**src/rtl/maj_net_sequencer.sv**
```systemverilog
// maj_net_sequencer: runtime-programmable majority-of-three network evaluator.
// One shared MAJ3 unit walks the gate program one gate per cycle; gate outputs
// land in g_q and the selected output node is registered when evaluation ends.
`timescale 1ns/1ps
module maj_net_sequencer #(
   parameter int MAX_GATES = 16,
   parameter int SEL_W     = 5,
   parameter int GA_W      = 4
) (
   input  logic                      clk,
   input  logic                      rst_n,
   input  logic                      cfg_we_i,
   input  logic [GA_W-1:0]           cfg_addr_i,
   input  logic [3*(SEL_W+1)-1:0]    cfg_data_i,
   input  logic [GA_W:0]             cfg_num_i,
   input  logic [SEL_W-1:0]          cfg_out_sel_i,
   input  logic                      cfg_out_inv_i,
   output logic                      cfg_ready_o,
   input  logic                      in_valid_i,
   output logic                      in_ready_o,
   input  logic [6:0]                x_i,
   output logic                      out_valid_o,
   input  logic                      out_ready_i,
   output logic                      out_o,
   output logic                      err_o
);

   localparam int OP_W  = SEL_W + 1;
   localparam int ENT_W = 3 * OP_W;

   typedef enum logic [1:0] {
      ST_IDLE = 2'd0,
      ST_EVAL = 2'd1,
      ST_DONE = 2'd2
   } state_e;

   state_e               state_q, state_d;
   logic [ENT_W-1:0]     prog_q [MAX_GATES];
   logic [MAX_GATES-1:0] g_q, g_d;
   logic [6:0]           x_q, x_d;
   logic [GA_W:0]        num_q, num_d;
   logic [SEL_W-1:0]     osel_q, osel_d;
   logic                 oinv_q, oinv_d;
   logic [GA_W-1:0]      k_q, k_d;
   logic                 eacc_q, eacc_d;
   logic                 out_q, out_d;
   logic                 err_q, err_d;

   logic                 accept_s;
   logic                 last_s;
   logic [GA_W:0]        num_sat_s;
   logic [ENT_W-1:0]     entry_s;
   logic                 a_s, b_s, c_s, gate_s, op_err_s;

   // Value of a node: const0, an input bit, or a gate register; unmapped reads 0.
   function automatic logic node_val(input logic [SEL_W-1:0] sel,
                                     input logic [6:0] xv,
                                     input logic [MAX_GATES-1:0] gv);
      logic v;
      v = 1'b0;
      for (int i = 0; i < 7; i++) begin
         v = (int'(sel) == i + 1) ? xv[i] : v;
      end
      for (int j = 0; j < MAX_GATES; j++) begin
         v = (int'(sel) == j + 8) ? gv[j] : v;
      end
      return v;
   endfunction

   // A selector at or beyond gate node 8+lim is a forward/self or illegal reference.
   function automatic logic beyond(input logic [SEL_W-1:0] sel, input int lim);
      return (int'(sel) >= 8 + lim);
   endfunction

   assign accept_s  = in_valid_i && (state_q == ST_IDLE);
   assign num_sat_s = (cfg_num_i > (GA_W+1)'(MAX_GATES)) ? (GA_W+1)'(MAX_GATES) : cfg_num_i;
   assign last_s    = ({1'b0, k_q} == (num_q - (GA_W+1)'(1)));
   assign entry_s   = prog_q[k_q];
   assign out_o     = out_q;
   assign err_o     = err_q;

   // Gate program store: writable only while idle, intentionally not reset.
   always_ff @(posedge clk) begin
      if (cfg_we_i && (state_q == ST_IDLE)) begin
         prog_q[cfg_addr_i] <= cfg_data_i;
      end
   end

   // Shared MAJ3 unit fed by the current gate's three (possibly inverted) operands.
   always_comb begin
      a_s      = node_val(entry_s[3*OP_W-2 -: SEL_W], x_q, g_q) ^ entry_s[3*OP_W-1];
      b_s      = node_val(entry_s[2*OP_W-2 -: SEL_W], x_q, g_q) ^ entry_s[2*OP_W-1];
      c_s      = node_val(entry_s[OP_W-2 -: SEL_W], x_q, g_q) ^ entry_s[OP_W-1];
      gate_s   = (a_s & b_s) | (a_s & c_s) | (b_s & c_s);
      op_err_s = beyond(entry_s[3*OP_W-2 -: SEL_W], int'(k_q)) |
                 beyond(entry_s[2*OP_W-2 -: SEL_W], int'(k_q)) |
                 beyond(entry_s[OP_W-2 -: SEL_W], int'(k_q));
   end

   // Datapath next state: capture on accept, evaluate one gate per EVAL cycle.
   always_comb begin
      x_d    = x_q;
      num_d  = num_q;
      osel_d = osel_q;
      oinv_d = oinv_q;
      k_d    = k_q;
      g_d    = g_q;
      eacc_d = eacc_q;
      out_d  = out_q;
      err_d  = err_q;
      case (state_q)
         ST_IDLE: begin
            if (accept_s) begin
               x_d    = x_i;
               num_d  = num_sat_s;
               osel_d = cfg_out_sel_i;
               oinv_d = cfg_out_inv_i;
               k_d    = '0;
               g_d    = '0;
               eacc_d = 1'b0;
               err_d  = 1'b0;
               if (num_sat_s == '0) begin
                  // No gates: the output reads an input node directly.
                  out_d = (beyond(cfg_out_sel_i, 0) ? 1'b0
                           : node_val(cfg_out_sel_i, x_i, '0)) ^ cfg_out_inv_i;
                  err_d = beyond(cfg_out_sel_i, 0);
               end else begin
                  out_d = out_q;
               end
            end else begin
               x_d = x_q;
            end
         end
         ST_EVAL: begin
            g_d[k_q] = gate_s;
            eacc_d   = eacc_q | op_err_s;
            k_d      = k_q + GA_W'(1);
            if (last_s) begin
               // Output node may be the gate just computed, so read from g_d.
               out_d = (beyond(osel_q, int'(num_q)) ? 1'b0
                        : node_val(osel_q, x_q, g_d)) ^ oinv_q;
               err_d = eacc_q | op_err_s | beyond(osel_q, int'(num_q));
            end else begin
               out_d = out_q;
            end
         end
         ST_DONE: begin
            out_d = out_q;
         end
         default: begin
            out_d = out_q;
         end
      endcase
   end

   // FSM next-state logic.
   always_comb begin
      state_d = state_q;
      case (state_q)
         ST_IDLE: begin
            if (accept_s) begin
               state_d = (num_sat_s == '0) ? ST_DONE : ST_EVAL;
            end else begin
               state_d = ST_IDLE;
            end
         end
         ST_EVAL: begin
            if (last_s) begin
               state_d = ST_DONE;
            end else begin
               state_d = ST_EVAL;
            end
         end
         ST_DONE: begin
            if (out_ready_i) begin
               state_d = ST_IDLE;
            end else begin
               state_d = ST_DONE;
            end
         end
         default: state_d = ST_IDLE;
      endcase
   end

   // FSM output decode: handshake signals follow the state register.
   always_comb begin
      cfg_ready_o = 1'b0;
      in_ready_o  = 1'b0;
      out_valid_o = 1'b0;
      case (state_q)
         ST_IDLE: begin
            cfg_ready_o = 1'b1;
            in_ready_o  = 1'b1;
         end
         ST_DONE: out_valid_o = 1'b1;
         default: out_valid_o = 1'b0;
      endcase
   end

   // State and datapath registers; reset aborts any evaluation in flight.
   always_ff @(posedge clk or negedge rst_n) begin
      if (!rst_n) begin
         state_q <= ST_IDLE;
         x_q     <= '0;
         num_q   <= '0;
         osel_q  <= '0;
         oinv_q  <= 1'b0;
         k_q     <= '0;
         g_q     <= '0;
         eacc_q  <= 1'b0;
         out_q   <= 1'b0;
         err_q   <= 1'b0;
      end else begin
         state_q <= state_d;
         x_q     <= x_d;
         num_q   <= num_d;
         osel_q  <= osel_d;
         oinv_q  <= oinv_d;
         k_q     <= k_d;
         g_q     <= g_d;
         eacc_q  <= eacc_d;
         out_q   <= out_d;
         err_q   <= err_d;
      end
   end

endmodule

```
**config.mk**
```make
export PLATFORM = ihp-sg13g2
export DESIGN_NAME = maj_net_sequencer
export DESIGN_NICKNAME = d
export VERILOG_FILES = /design/src/rtl/maj_net_sequencer.sv
export SDC_FILE = /design/constraint.sdc
export NUM_CORES = 1
export LEC_CHECK = 0
export BUFFER_PORTS_ARGS = -buffer_cell sg13g2_buf_2
export CAP_MARGIN = 5
export CORE_ASPECT_RATIO = 1.25
export CORE_MARGIN = 20
export CORE_UTILIZATION = 62
export DETAILED_ROUTE_END_ITERATION = 8
export PLACE_DENSITY = 0.82
export SKIP_LAST_GASP = 1
export SYNTH_ARGS = -nofsm -noshare
export SYNTH_HDL_FRONTEND = slang
export SYNTH_SLANG_ARGS = --single-unit
```
**constraint.sdc**
```tcl
create_clock -name clk -period 3.4 [get_ports clk]
set_clock_uncertainty 0.15 [all_clocks]
set_input_delay 0.68 -clock clk [delete_from_list [all_inputs] [get_ports clk]]
set_output_delay 0.68 -clock clk [all_outputs]
set_load 0.005 [all_outputs]
```
==> impl_metrics.toml, run 1 <==
[critical_path]
criticalPathCategory = "reg -> reg"
critPathMaxFanout = 7
crit_arrival_ns = 3.17
cp-end-kind = "flop"
critPathRequiredTime_ns = 3.44
critPathLaunchType = "flop"

[sta]
finalCriticalPeriod_ns = 3.123
report.final.slew_viol_count = 0
tightest_slew_ns = 0.9647
whs_ns = 0.1494
period_share = 0.9185
maxSlewHeadroom = 0.6153
drv_fanout = 0
finalSetupViolations = 0
fmax_ghz = 0.3202
fin_ws_ns = 0.2772
rsz0062_at_grt = "no"
fin_tns_setup_ns = 0
final-hold-violation-count = 0

[clocking]
cts-root-buf = "buf_8"
htree_levels = 3
ctsLongestPathBuffers = 3
cts_hold_buf = 0
cts_resized = 0
clk_pin_slew_worst_paths_ns = 0.03
cts_tree = "done"
cts_setup_buffers = 0
insertion_delay_ns = 0.32
cts_made_buffers = 51
cts.sinks = 331

[cells_and_area]
final_common_cell = "mux2_1"
final_layout_size_suffix_gt1_frac = 0.08081
final-seq-area_um2 = 16220
area_growth_pct = 12.86
multi_input_area_um2 = 14270
diodes = 0
n_fill_cell = 2091
most-common-layout-cells = "mux2_1 (363), dfrbpq_1 (331), tiehi (288)"
final_nets = 1859
fin_cells = 1819

[logic_synthesis]
synthTopCellsByArea = "dfrbpq_1 (50%), mux2_1 (20%), mux4_1 (11%), buf_1 (2.8%), o21ai_1 (2.1%)"
yosysSeqAreaShare = 0.4955
netlist_instances = 1442
yosysTopAreaCell = "dfrbpq_1"
synth_area_per_cell_um2 = 22.70
syn_area_um2 = 32730
yosys_warnings = 1
synth_top_area_share = 0.4955
synth_cell_types = 37
synth_seq_cells = 331

[power_and_ir_drop]
vdd_drop_max_mv = 4.605
leakagePower_nw = 1207
power_density_nw_per_um2 = 453.9

[floorplanning]
dieArea_um2 = 72880
initial_core_util = 0.6305
tap_cells = 0
rows = 67
fp.dieH_um = 296.9
ioPinCount = 50
die_x_um = 245.5
core_area_um2 = 51910

[grt]
overflow = 0
use_metal2 = 0.3010
grt_util_all_layers = 0.1134
metal4_usage = 0.004831
grtUsagemetal3 = 0.1636
grt_max_degree = 9
grt_pass1_vias = 12464
top_usage_layer = "Metal2"
grt_pass1_wl_mm = 96.08
antenna_found_initial = 0

[drt]
metal3WireLength_mm = 25.76
drc_errors = 0
wl_metal2_mm = 34.36
metal4_length_mm = 3.452
routedWlPerCell_um = 34.95
antenna_left = 0
avgViaCountPerCell = 6.788
dr_total_vias = 12347
drt_pass1_iterations = 5
drt_iter0_drc = 666
routed_wl_mm = 63.57

[placement]
dpl.hpwl_mm = 47.51
place_worst_setup_slack_ns = 0.3281
gp_congestion = 0.5226
dp_cells = 1761
port_buffers = 49

[status]
run_status = "complete, no violations"

[hold_path]
hp-class = "reg -> reg"

[run]
maxCapViolCount = 0
## worst paths after layout
path,start,endpoint,slack (ns),cells past startpoint
min in group asynchronous,rst_n,g_q[11],0.45,1
max in group asynchronous,rst_n,osel_q[2],1.88,4
setup reg to reg,k_q[2],out_o,0.28,16
hold reg to reg,out_o,out_o,0.15,2
setup / recovery,k_q[2],out_o,0.28,16
hold / removal,out_o,out_o,0.15,2
## area by class of cell
type	instances	share of cell area
inverters	34	0.005256
multi-input cells	893	0.3863
tie cells	288	0.05659
clock buffers	58	0.06593
flip-flops and latches	331	0.4390
repair buffers	215	0.04687
## synthesized netlist by cell type, drive strengths merged
| cell | n |
|---|---|
| nand3 | 31 |
| inv | 34 |
| a21oi | 41 |
| nand4 | 15 |
| and4 | 2 |
| and2 | 16 |
| nor3 | 23 |
| a22oi | 16 |
| and3 | 8 |
| xnor2 | 4 |
| nand2 | 58 |
| nor4 | 3 |
| buf | 183 |
| nor2 | 50 |
| nor2b | 17 |
| nand3b | 15 |
| dfrbpq | 331 |
| o21ai | 77 |
| mux2 | 369 |
| mux4 | 93 |
| or4 | 2 |
| a221oi | 13 |
| tiehi | 1 |
| or3 | 2 |
| a21o | 5 |
| nand2b | 28 |
| or2 | 4 |
| xor2 | 1 |
## layer usage
layer | share of wire | vias to the layer above
Metal1 | - | 6030
Metal2 | 0.54 | 5825
Metal3 | 0.41 | 492
Metal4 | 0.054 | 0
Metal5 | 0 | -
## flip-flops by register name, summed over array words and instances, names as in the netlist
signal / flops
prog_q: 288
oinv_q: 1
x_q: 7
k_q: 4
osel_q: 5
num_q: 5
out_o: 1
state_q: 2
eacc_q: 1
g_q: 16
err_o: 1
## per-stage QoR
step | total power [W] | util | area [um^2]
finish | 0.01677 | 0.7115 | 36930
global route | 0.01735 | 0.7115 | 36930
CTS | 0.01671 | 0.7115 | 36930
detailed placement | 0.01324 | 0.6646 | 34500
global placement | 0.01307 | 0.6646 | 34500
floorplan | 0.01247 | - | 34810
## worst max-delay path, stage by stage, from the launching register on
cell and delay [ns]:
dfrbpq_1 0.26, buf_1 0.21, buf_1 0.24, mux2_1 0.17, nand2b_1 0.08, nand4_1 0.20, a21oi_2 0.18, mux2_1 0.19
a221oi_1 0.18, a221oi_1 0.11, or4_1 0.25, o21ai_1 0.22, nand3b_1 0.13, a22oi_1 0.13, mux2_2 0.14, nand4_1 0.10
o21ai_1 0.06
## power by group
group	switching, W	internal, W
Combinational	0.00229	0.00297
Sequential	0.000732	0.00734
Clock	0.00116	0.00228
Total	0.00418	0.0126
## cell families (layout without fill, tap and decap cells)
family,count (synthesis),count (layout),share of synthesized area
compound gates,152,152,0.04589
xor+xnor,5,5,0.002218
buf+inv,217,307,0.06831
flops,331,331,0.4955
mux,462,462,0.3132
other cells,1,288,0.0002218
simple gates,274,274,0.07468
No activity file was read; power rests on OpenSTA's default activity.
==> inputs of run 2 (changes only) <==
--- a/config.mk
+++ b/config.mk
@@ -5,6 +5,7 @@
 export SDC_FILE = /design/constraint.sdc
 export NUM_CORES = 1
 export LEC_CHECK = 0
+export ABC_AREA = 1
 export BUFFER_PORTS_ARGS = -buffer_cell sg13g2_buf_2
 export CAP_MARGIN = 5
 export CORE_ASPECT_RATIO = 1.25
==> impl_metrics.toml, run 2 <==
[status]
run_status = "complete, no violations"

[logic_synthesis]
synth_seq_cells = 331
yosysTopAreaCell = "dfrbpq_1"
netlist_instances = 2173
synth_top_flop_cell = "dfrbpq_1"
syn_area_um2 = 32260
synth_common_cells = "nand2_1 (574), o21ai_1 (399), dfrbpq_1 (331)"
synth_area_per_cell_um2 = 14.84
yosys_warnings = 1
synth_top_area_share = 0.5027
synthTopCellsByArea = "dfrbpq_1 (50%), nand2_1 (13%), o21ai_1 (11%), nor2_1 (3.0%), nand3_1 (2.9%)"
yosysSeqAreaShare = 0.5027
synth_most_common_cell = "nand2_1"
synth_cell_types = 33

[grt]
grt_max_degree = 9
antenna_found_initial = 0
overflow = 0
grt_util_all_layers = 0.1317
grt_pass1_wl_mm = 110.3
grt_pass1_vias = 15809

[power_and_ir_drop]
leakagePower_nw = 1090
power_density_nw_per_um2 = 448.9
vdd_drop_max_mv = 17.12

[critical_path]
cpMostUsedCell = "nand3_1"
critPathRequiredTime_ns = 3.46
crit_end = "out_o"
critPathMaxFanout = 8
reg2reg_to = "out_o"
cp-end-kind = "flop"
reg2reg_depth = 26
crit_slowest_cell = "dfrbpq_1"
max_stage_delay_ns = 0.25
criticalPathCategory = "reg -> reg"
r2r_start = "k_q[1]"
r2r_slack_ns = 0.22
critPathLaunchType = "flop"
setup.worst_path.start = "k_q[1]"
crit_arrival_ns = 3.23

[drt]
avgViaCountPerCell = 6.287
drc_errors = 0
metal4_length_mm = 5.725
antenna_left = 0
metal3WireLength_mm = 30.57
drt_pass1_iterations = 5
routedWlPerCell_um = 27.52
wl_metal2_mm = 35.59
dr_total_vias = 16460
routed_wl_mm = 72.06
drt_iter0_drc = 1294

[sta]
maxSlewHeadroom = 0.8458
fin_ws_ns = 0.2219
whs_ns = 0.1363
finalCriticalPeriod_ns = 3.178
drv_fanout = 0
final-hold-violation-count = 0
tightest_slew_ns = 0.3867
fmax_ghz = 0.3147
report.final.slew_viol_count = 0
fin_tns_setup_ns = 0
period_share = 0.9347
finalSetupViolations = 0
rsz0062_at_grt = "no"

[placement]
place_area_um2 = 34450
port_buffers = 49
place_worst_setup_slack_ns = 0.1651
gp_congestion = 0.5385
dpl.hpwl_mm = 55.38

[floorplanning]
die_x_um = 244.0
initial_core_util = 0.6353
tap_cells = 0
core_area_um2 = 50770
dieArea_um2 = 71990
fp.dieH_um = 295.0
ioPinCount = 50
rows = 66

[cells_and_area]
top_register = "prog_q"
most-common-layout-cells = "nand2_1 (573), o21ai_1 (399), dfrbpq_1 (330)"
diodes = 0
design_area_um2 = 36900
multi_input_area_um2 = 13200
largest_reg_flops = 288
n_fill_cell = 2335
final_layout_size_suffix_gt1_frac = 0.1016
area_growth_pct = 14.40
top_regs = "prog_q (288), g_q (16), x_q (7)"
final_nets = 2658
final-seq-area_um2 = 16220
final_common_cell = "nand2_1"

[clocking]
htree_levels = 3
cts_resized = 0
cts_hold_buf = 0
insertion_delay_ns = 0.33
cts-root-buf = "buf_8"
cts_tree = "done"
cts_made_buffers = 51
cts.sinks = 331
clk_pin_slew_worst_paths_ns = 0.03
cts_setup_buffers = 0
ctsLongestPathBuffers = 3

[run]
maxCapViolCount = 0

[hold_path]
hp-class = "reg -> reg"
## run 2: area by class of cell
class,instances,area share
sequential,331,0.4395
multi-input combinational,1543,0.3577
clock buffer,58,0.06598
timing repair buffer,269,0.05989
tie,288,0.05664
inverter,129,0.02036
## run 2: worst min path at each step
stage | from | to | cells past startpoint | slack, ns
3_5_place_dp | prog_q[13][8] | prog_q[13][8] | 2 | 0.13
2_1_floorplan | prog_q[10][8] | prog_q[10][8] | 2 | 0.12
6_report | prog_q[13][8] | prog_q[13][8] | 2 | 0.14
4_1_cts | prog_q[2][13] | prog_q[2][13] | 2 | 0.14
5_1_grt | prog_q[6][8] | prog_q[6][8] | 2 | 0.15
3_3_place_gp | prog_q[8][8] | prog_q[8][8] | 2 | 0.13
## run 2: through the flow
step,instances,utilization,power [W]
CTS,2618,0.7264,0.01640
detailed placement,2560,0.6784,0.01295
global route,2618,0.7268,0.01727
global placement,2560,0.6784,0.01273
finish,2618,0.7268,0.01656
floorplan,2460,-,0.01207
## run 2: power breakdown
part / internal (W) / switching [W]
Sequential: 0.00755 / 0.000731
Combinational: 0.00164 / 0.00321
Clock: 0.00228 / 0.00116
Total: 0.0115 / 0.00510
## run 2: kinds of logic after synthesis
kind of cell / after synthesis / share of synthesized area
compound gates: 548 / 0.1598
xor+xnor: 4 / 0.001800
flops: 331 / 0.5027
simple gates: 989 / 0.2462
buf+inv: 298 / 0.08815
other cells: 1 / 0.0002250
mux: 2 / 0.001125
## run 2: critical path, delay by kind of cell, from the launching register on
family	cells	cell delay (ns)
AND/OR/NAND/NOR	19	1.54
flip-flops	1	0.25
AO/OA/AOI/OAI	3	0.41
buffers and inverters	4	0.69
## run 2: per-layer routing
metal	GRT usage	vias to the layer above	share of wire
Metal4	0.008456	23	0.079
Metal1	-	8001	-
Metal5	0	-	0.0024
Metal2	0.3303	7624	0.49
Metal3	0.2020	812	0.42
==> inputs of run 3 (changes only) <==
--- a/config.mk
+++ b/config.mk
@@ -6,13 +6,12 @@
 export NUM_CORES = 1
 export LEC_CHECK = 0
 export ABC_AREA = 1
-export BUFFER_PORTS_ARGS = -buffer_cell sg13g2_buf_2
+export BUFFER_PORTS_ARGS = -buffer_cell sg13g2_buf_4
 export CAP_MARGIN = 5
 export CORE_ASPECT_RATIO = 1.25
-export CORE_MARGIN = 20
-export CORE_UTILIZATION = 62
+export CORE_UTILIZATION = 55
 export DETAILED_ROUTE_END_ITERATION = 8
-export PLACE_DENSITY = 0.82
+export PLACE_DENSITY = 0.74
 export SKIP_LAST_GASP = 1
 export SYNTH_ARGS = -nofsm -noshare
 export SYNTH_HDL_FRONTEND = slang
==> impl_metrics.toml, run 3 (same netlist as run 2, synthesis figures left out) <==
[status]
run_status = "complete, no violations"

[clocking]
cts.sinks = 331
cts_tree = "done"
insertion_delay_ns = 0.33
ctsLongestPathBuffers = 3
cts_made_buffers = 51
htree_levels = 3
clk_pin_slew_worst_paths_ns = 0.03
cts-root-buf = "buf_8"

[critical_path]
critPathMaxFanout = 8
crit_slowest_cell = "dfrbpq_2"
cpMostUsedCell = "nand3_1"
critPathLaunchType = "flop"
crit_arrival_ns = 3.22
criticalPathCategory = "reg -> reg"
cp_num_buf_inv = 4
crit_end = "out_o"
critPathRequiredTime_ns = 3.46
cp_top_family = "simple AND/OR/NAND/NOR gates"
reg2reg_depth = 30
reg2reg_to = "out_o"
cp-end-kind = "flop"
crit_cells = 30
r2r_start = "k_q[1]"
max_stage_delay_ns = 0.26
r2r_slack_ns = 0.24
setup.worst_path.start = "k_q[1]"

[power_and_ir_drop]
power_density_nw_per_um2 = 446.8
total_power_w = 0.01665
vdd_drop_max_mv = 19.46
leakagePower_nw = 1493

[grt]
grt_pass1_wl_mm = 111.7
grt_util_all_layers = 0.1250
antenna_found_initial = 0
grt_pass1_vias = 15709
overflow = 0
grt_max_degree = 9

[cells_and_area]
area_growth_pct = 15.57
top_register = "prog_q"
final_nets = 2675
final_common_cell = "nand2_1"
most-common-layout-cells = "nand2_1 (571), o21ai_1 (399), dfrbpq_1 (328)"
largest_reg_flops = 288
diodes = 0
top_regs = "prog_q (288), g_q (16), x_q (7)"
final_layout_size_suffix_gt1_frac = 0.1009

[floorplanning]
ioPinCount = 50
dieArea_um2 = 76930
die_x_um = 251.6
initial_core_util = 0.5564
rows = 71
core_area_um2 = 57970
fp.dieH_um = 305.8
tap_cells = 0

[sta]
drv_fanout = 0
finalCriticalPeriod_ns = 3.158
final-hold-violation-count = 0
tightest_slew_ns = 0.4262
fmax_ghz = 0.3166
fin_tns_setup_ns = 0
rsz0062_at_grt = "no"
report.final.slew_viol_count = 0
finalSetupViolations = 0
period_share = 0.9289
maxSlewHeadroom = 0.8300
whs_ns = 0.1379
fin_ws_ns = 0.2416

[drt]
drc_errors = 0
wl_metal2_mm = 36.70
antenna_left = 0
routedWlPerCell_um = 28.07
top_layer_used = "Metal5"
drt_iter0_drc = 1366
dr_total_vias = 16526
metal4_length_mm = 6.281
routed_wl_mm = 73.97
avgViaCountPerCell = 6.272
drt_pass1_iterations = 4
metal3WireLength_mm = 30.95

[hold_path]
hp-class = "reg -> reg"

[run]
maxCapViolCount = 0

[placement]
port_buffers = 49
gp_congestion = 0.5377
dpl.hpwl_mm = 56.57
place_worst_setup_slack_ns = 0.09353
==> run 3: tightest hold or removal path: cells and delay by family, from the launching register on <==
kind               cells  cell delay, ns
and+or+nand+nor        1            0.04
AOI/OAI and AO/OA      1            0.04
DFF                    1            0.17
==> run 3: repair_timing <==
item,in CTS,in global routing
setup buffers,0,4
gates resized for setup,0,13
hold buffers,0,0
setup endpoints to repair,0,1
==> run 3: report_power, final <==
| part | switching [W] | internal [W] |
|---|---|---|
| registers | 0.000753 | 0.00755 |
| clock network | 0.00119 | 0.00228 |
| logic | 0.00321 | 0.00168 |
| total | 0.00515 | 0.0115 |
==> run 3: stage by stage <==
step	util	std cells	instance area, um^2
final	0.6431	2635	37280
after global routing	0.6431	2635	37280
after CTS	0.6411	2631	37170
after detailed placement	0.5991	2573	34730
after global placement	0.5991	2573	34730
after floorplan	-	2460	34340
==> run 3: metal layers <==
metal | track usage | vias up
Metal1 | - | 8029
Metal2 | 0.3134 | 7700
Metal3 | 0.1877 | 789
Metal4 | 0.01096 | 8
Metal5 | 0 | -
==> run 3: cell type report <==
cell class              instances  area, um^2
multi-input cells            1543       13210
fillers                      3013       20690
tie cells                     288        2090
inverters                     129       751.2
repair buffers                286        2576
flip-flops and latches        331       16220
clock buffers                  58        2435
==> run 3: how the worst min path moves through the flow <==
stage | cells after the start | slack (ns) | from | to
2_1_floorplan | 2 | 0.12 | prog_q[10][8] | prog_q[10][8]
3_3_place_gp | 2 | 0.12 | prog_q[7][1] | prog_q[7][1]
3_5_place_dp | 2 | 0.13 | prog_q[5][3] | prog_q[5][3]
4_1_cts | 2 | 0.14 | prog_q[5][3] | prog_q[5][3]
5_1_grt | 2 | 0.15 | prog_q[13][2] | prog_q[13][2]
6_report | 2 | 0.14 | prog_q[5][12] | prog_q[5][12]
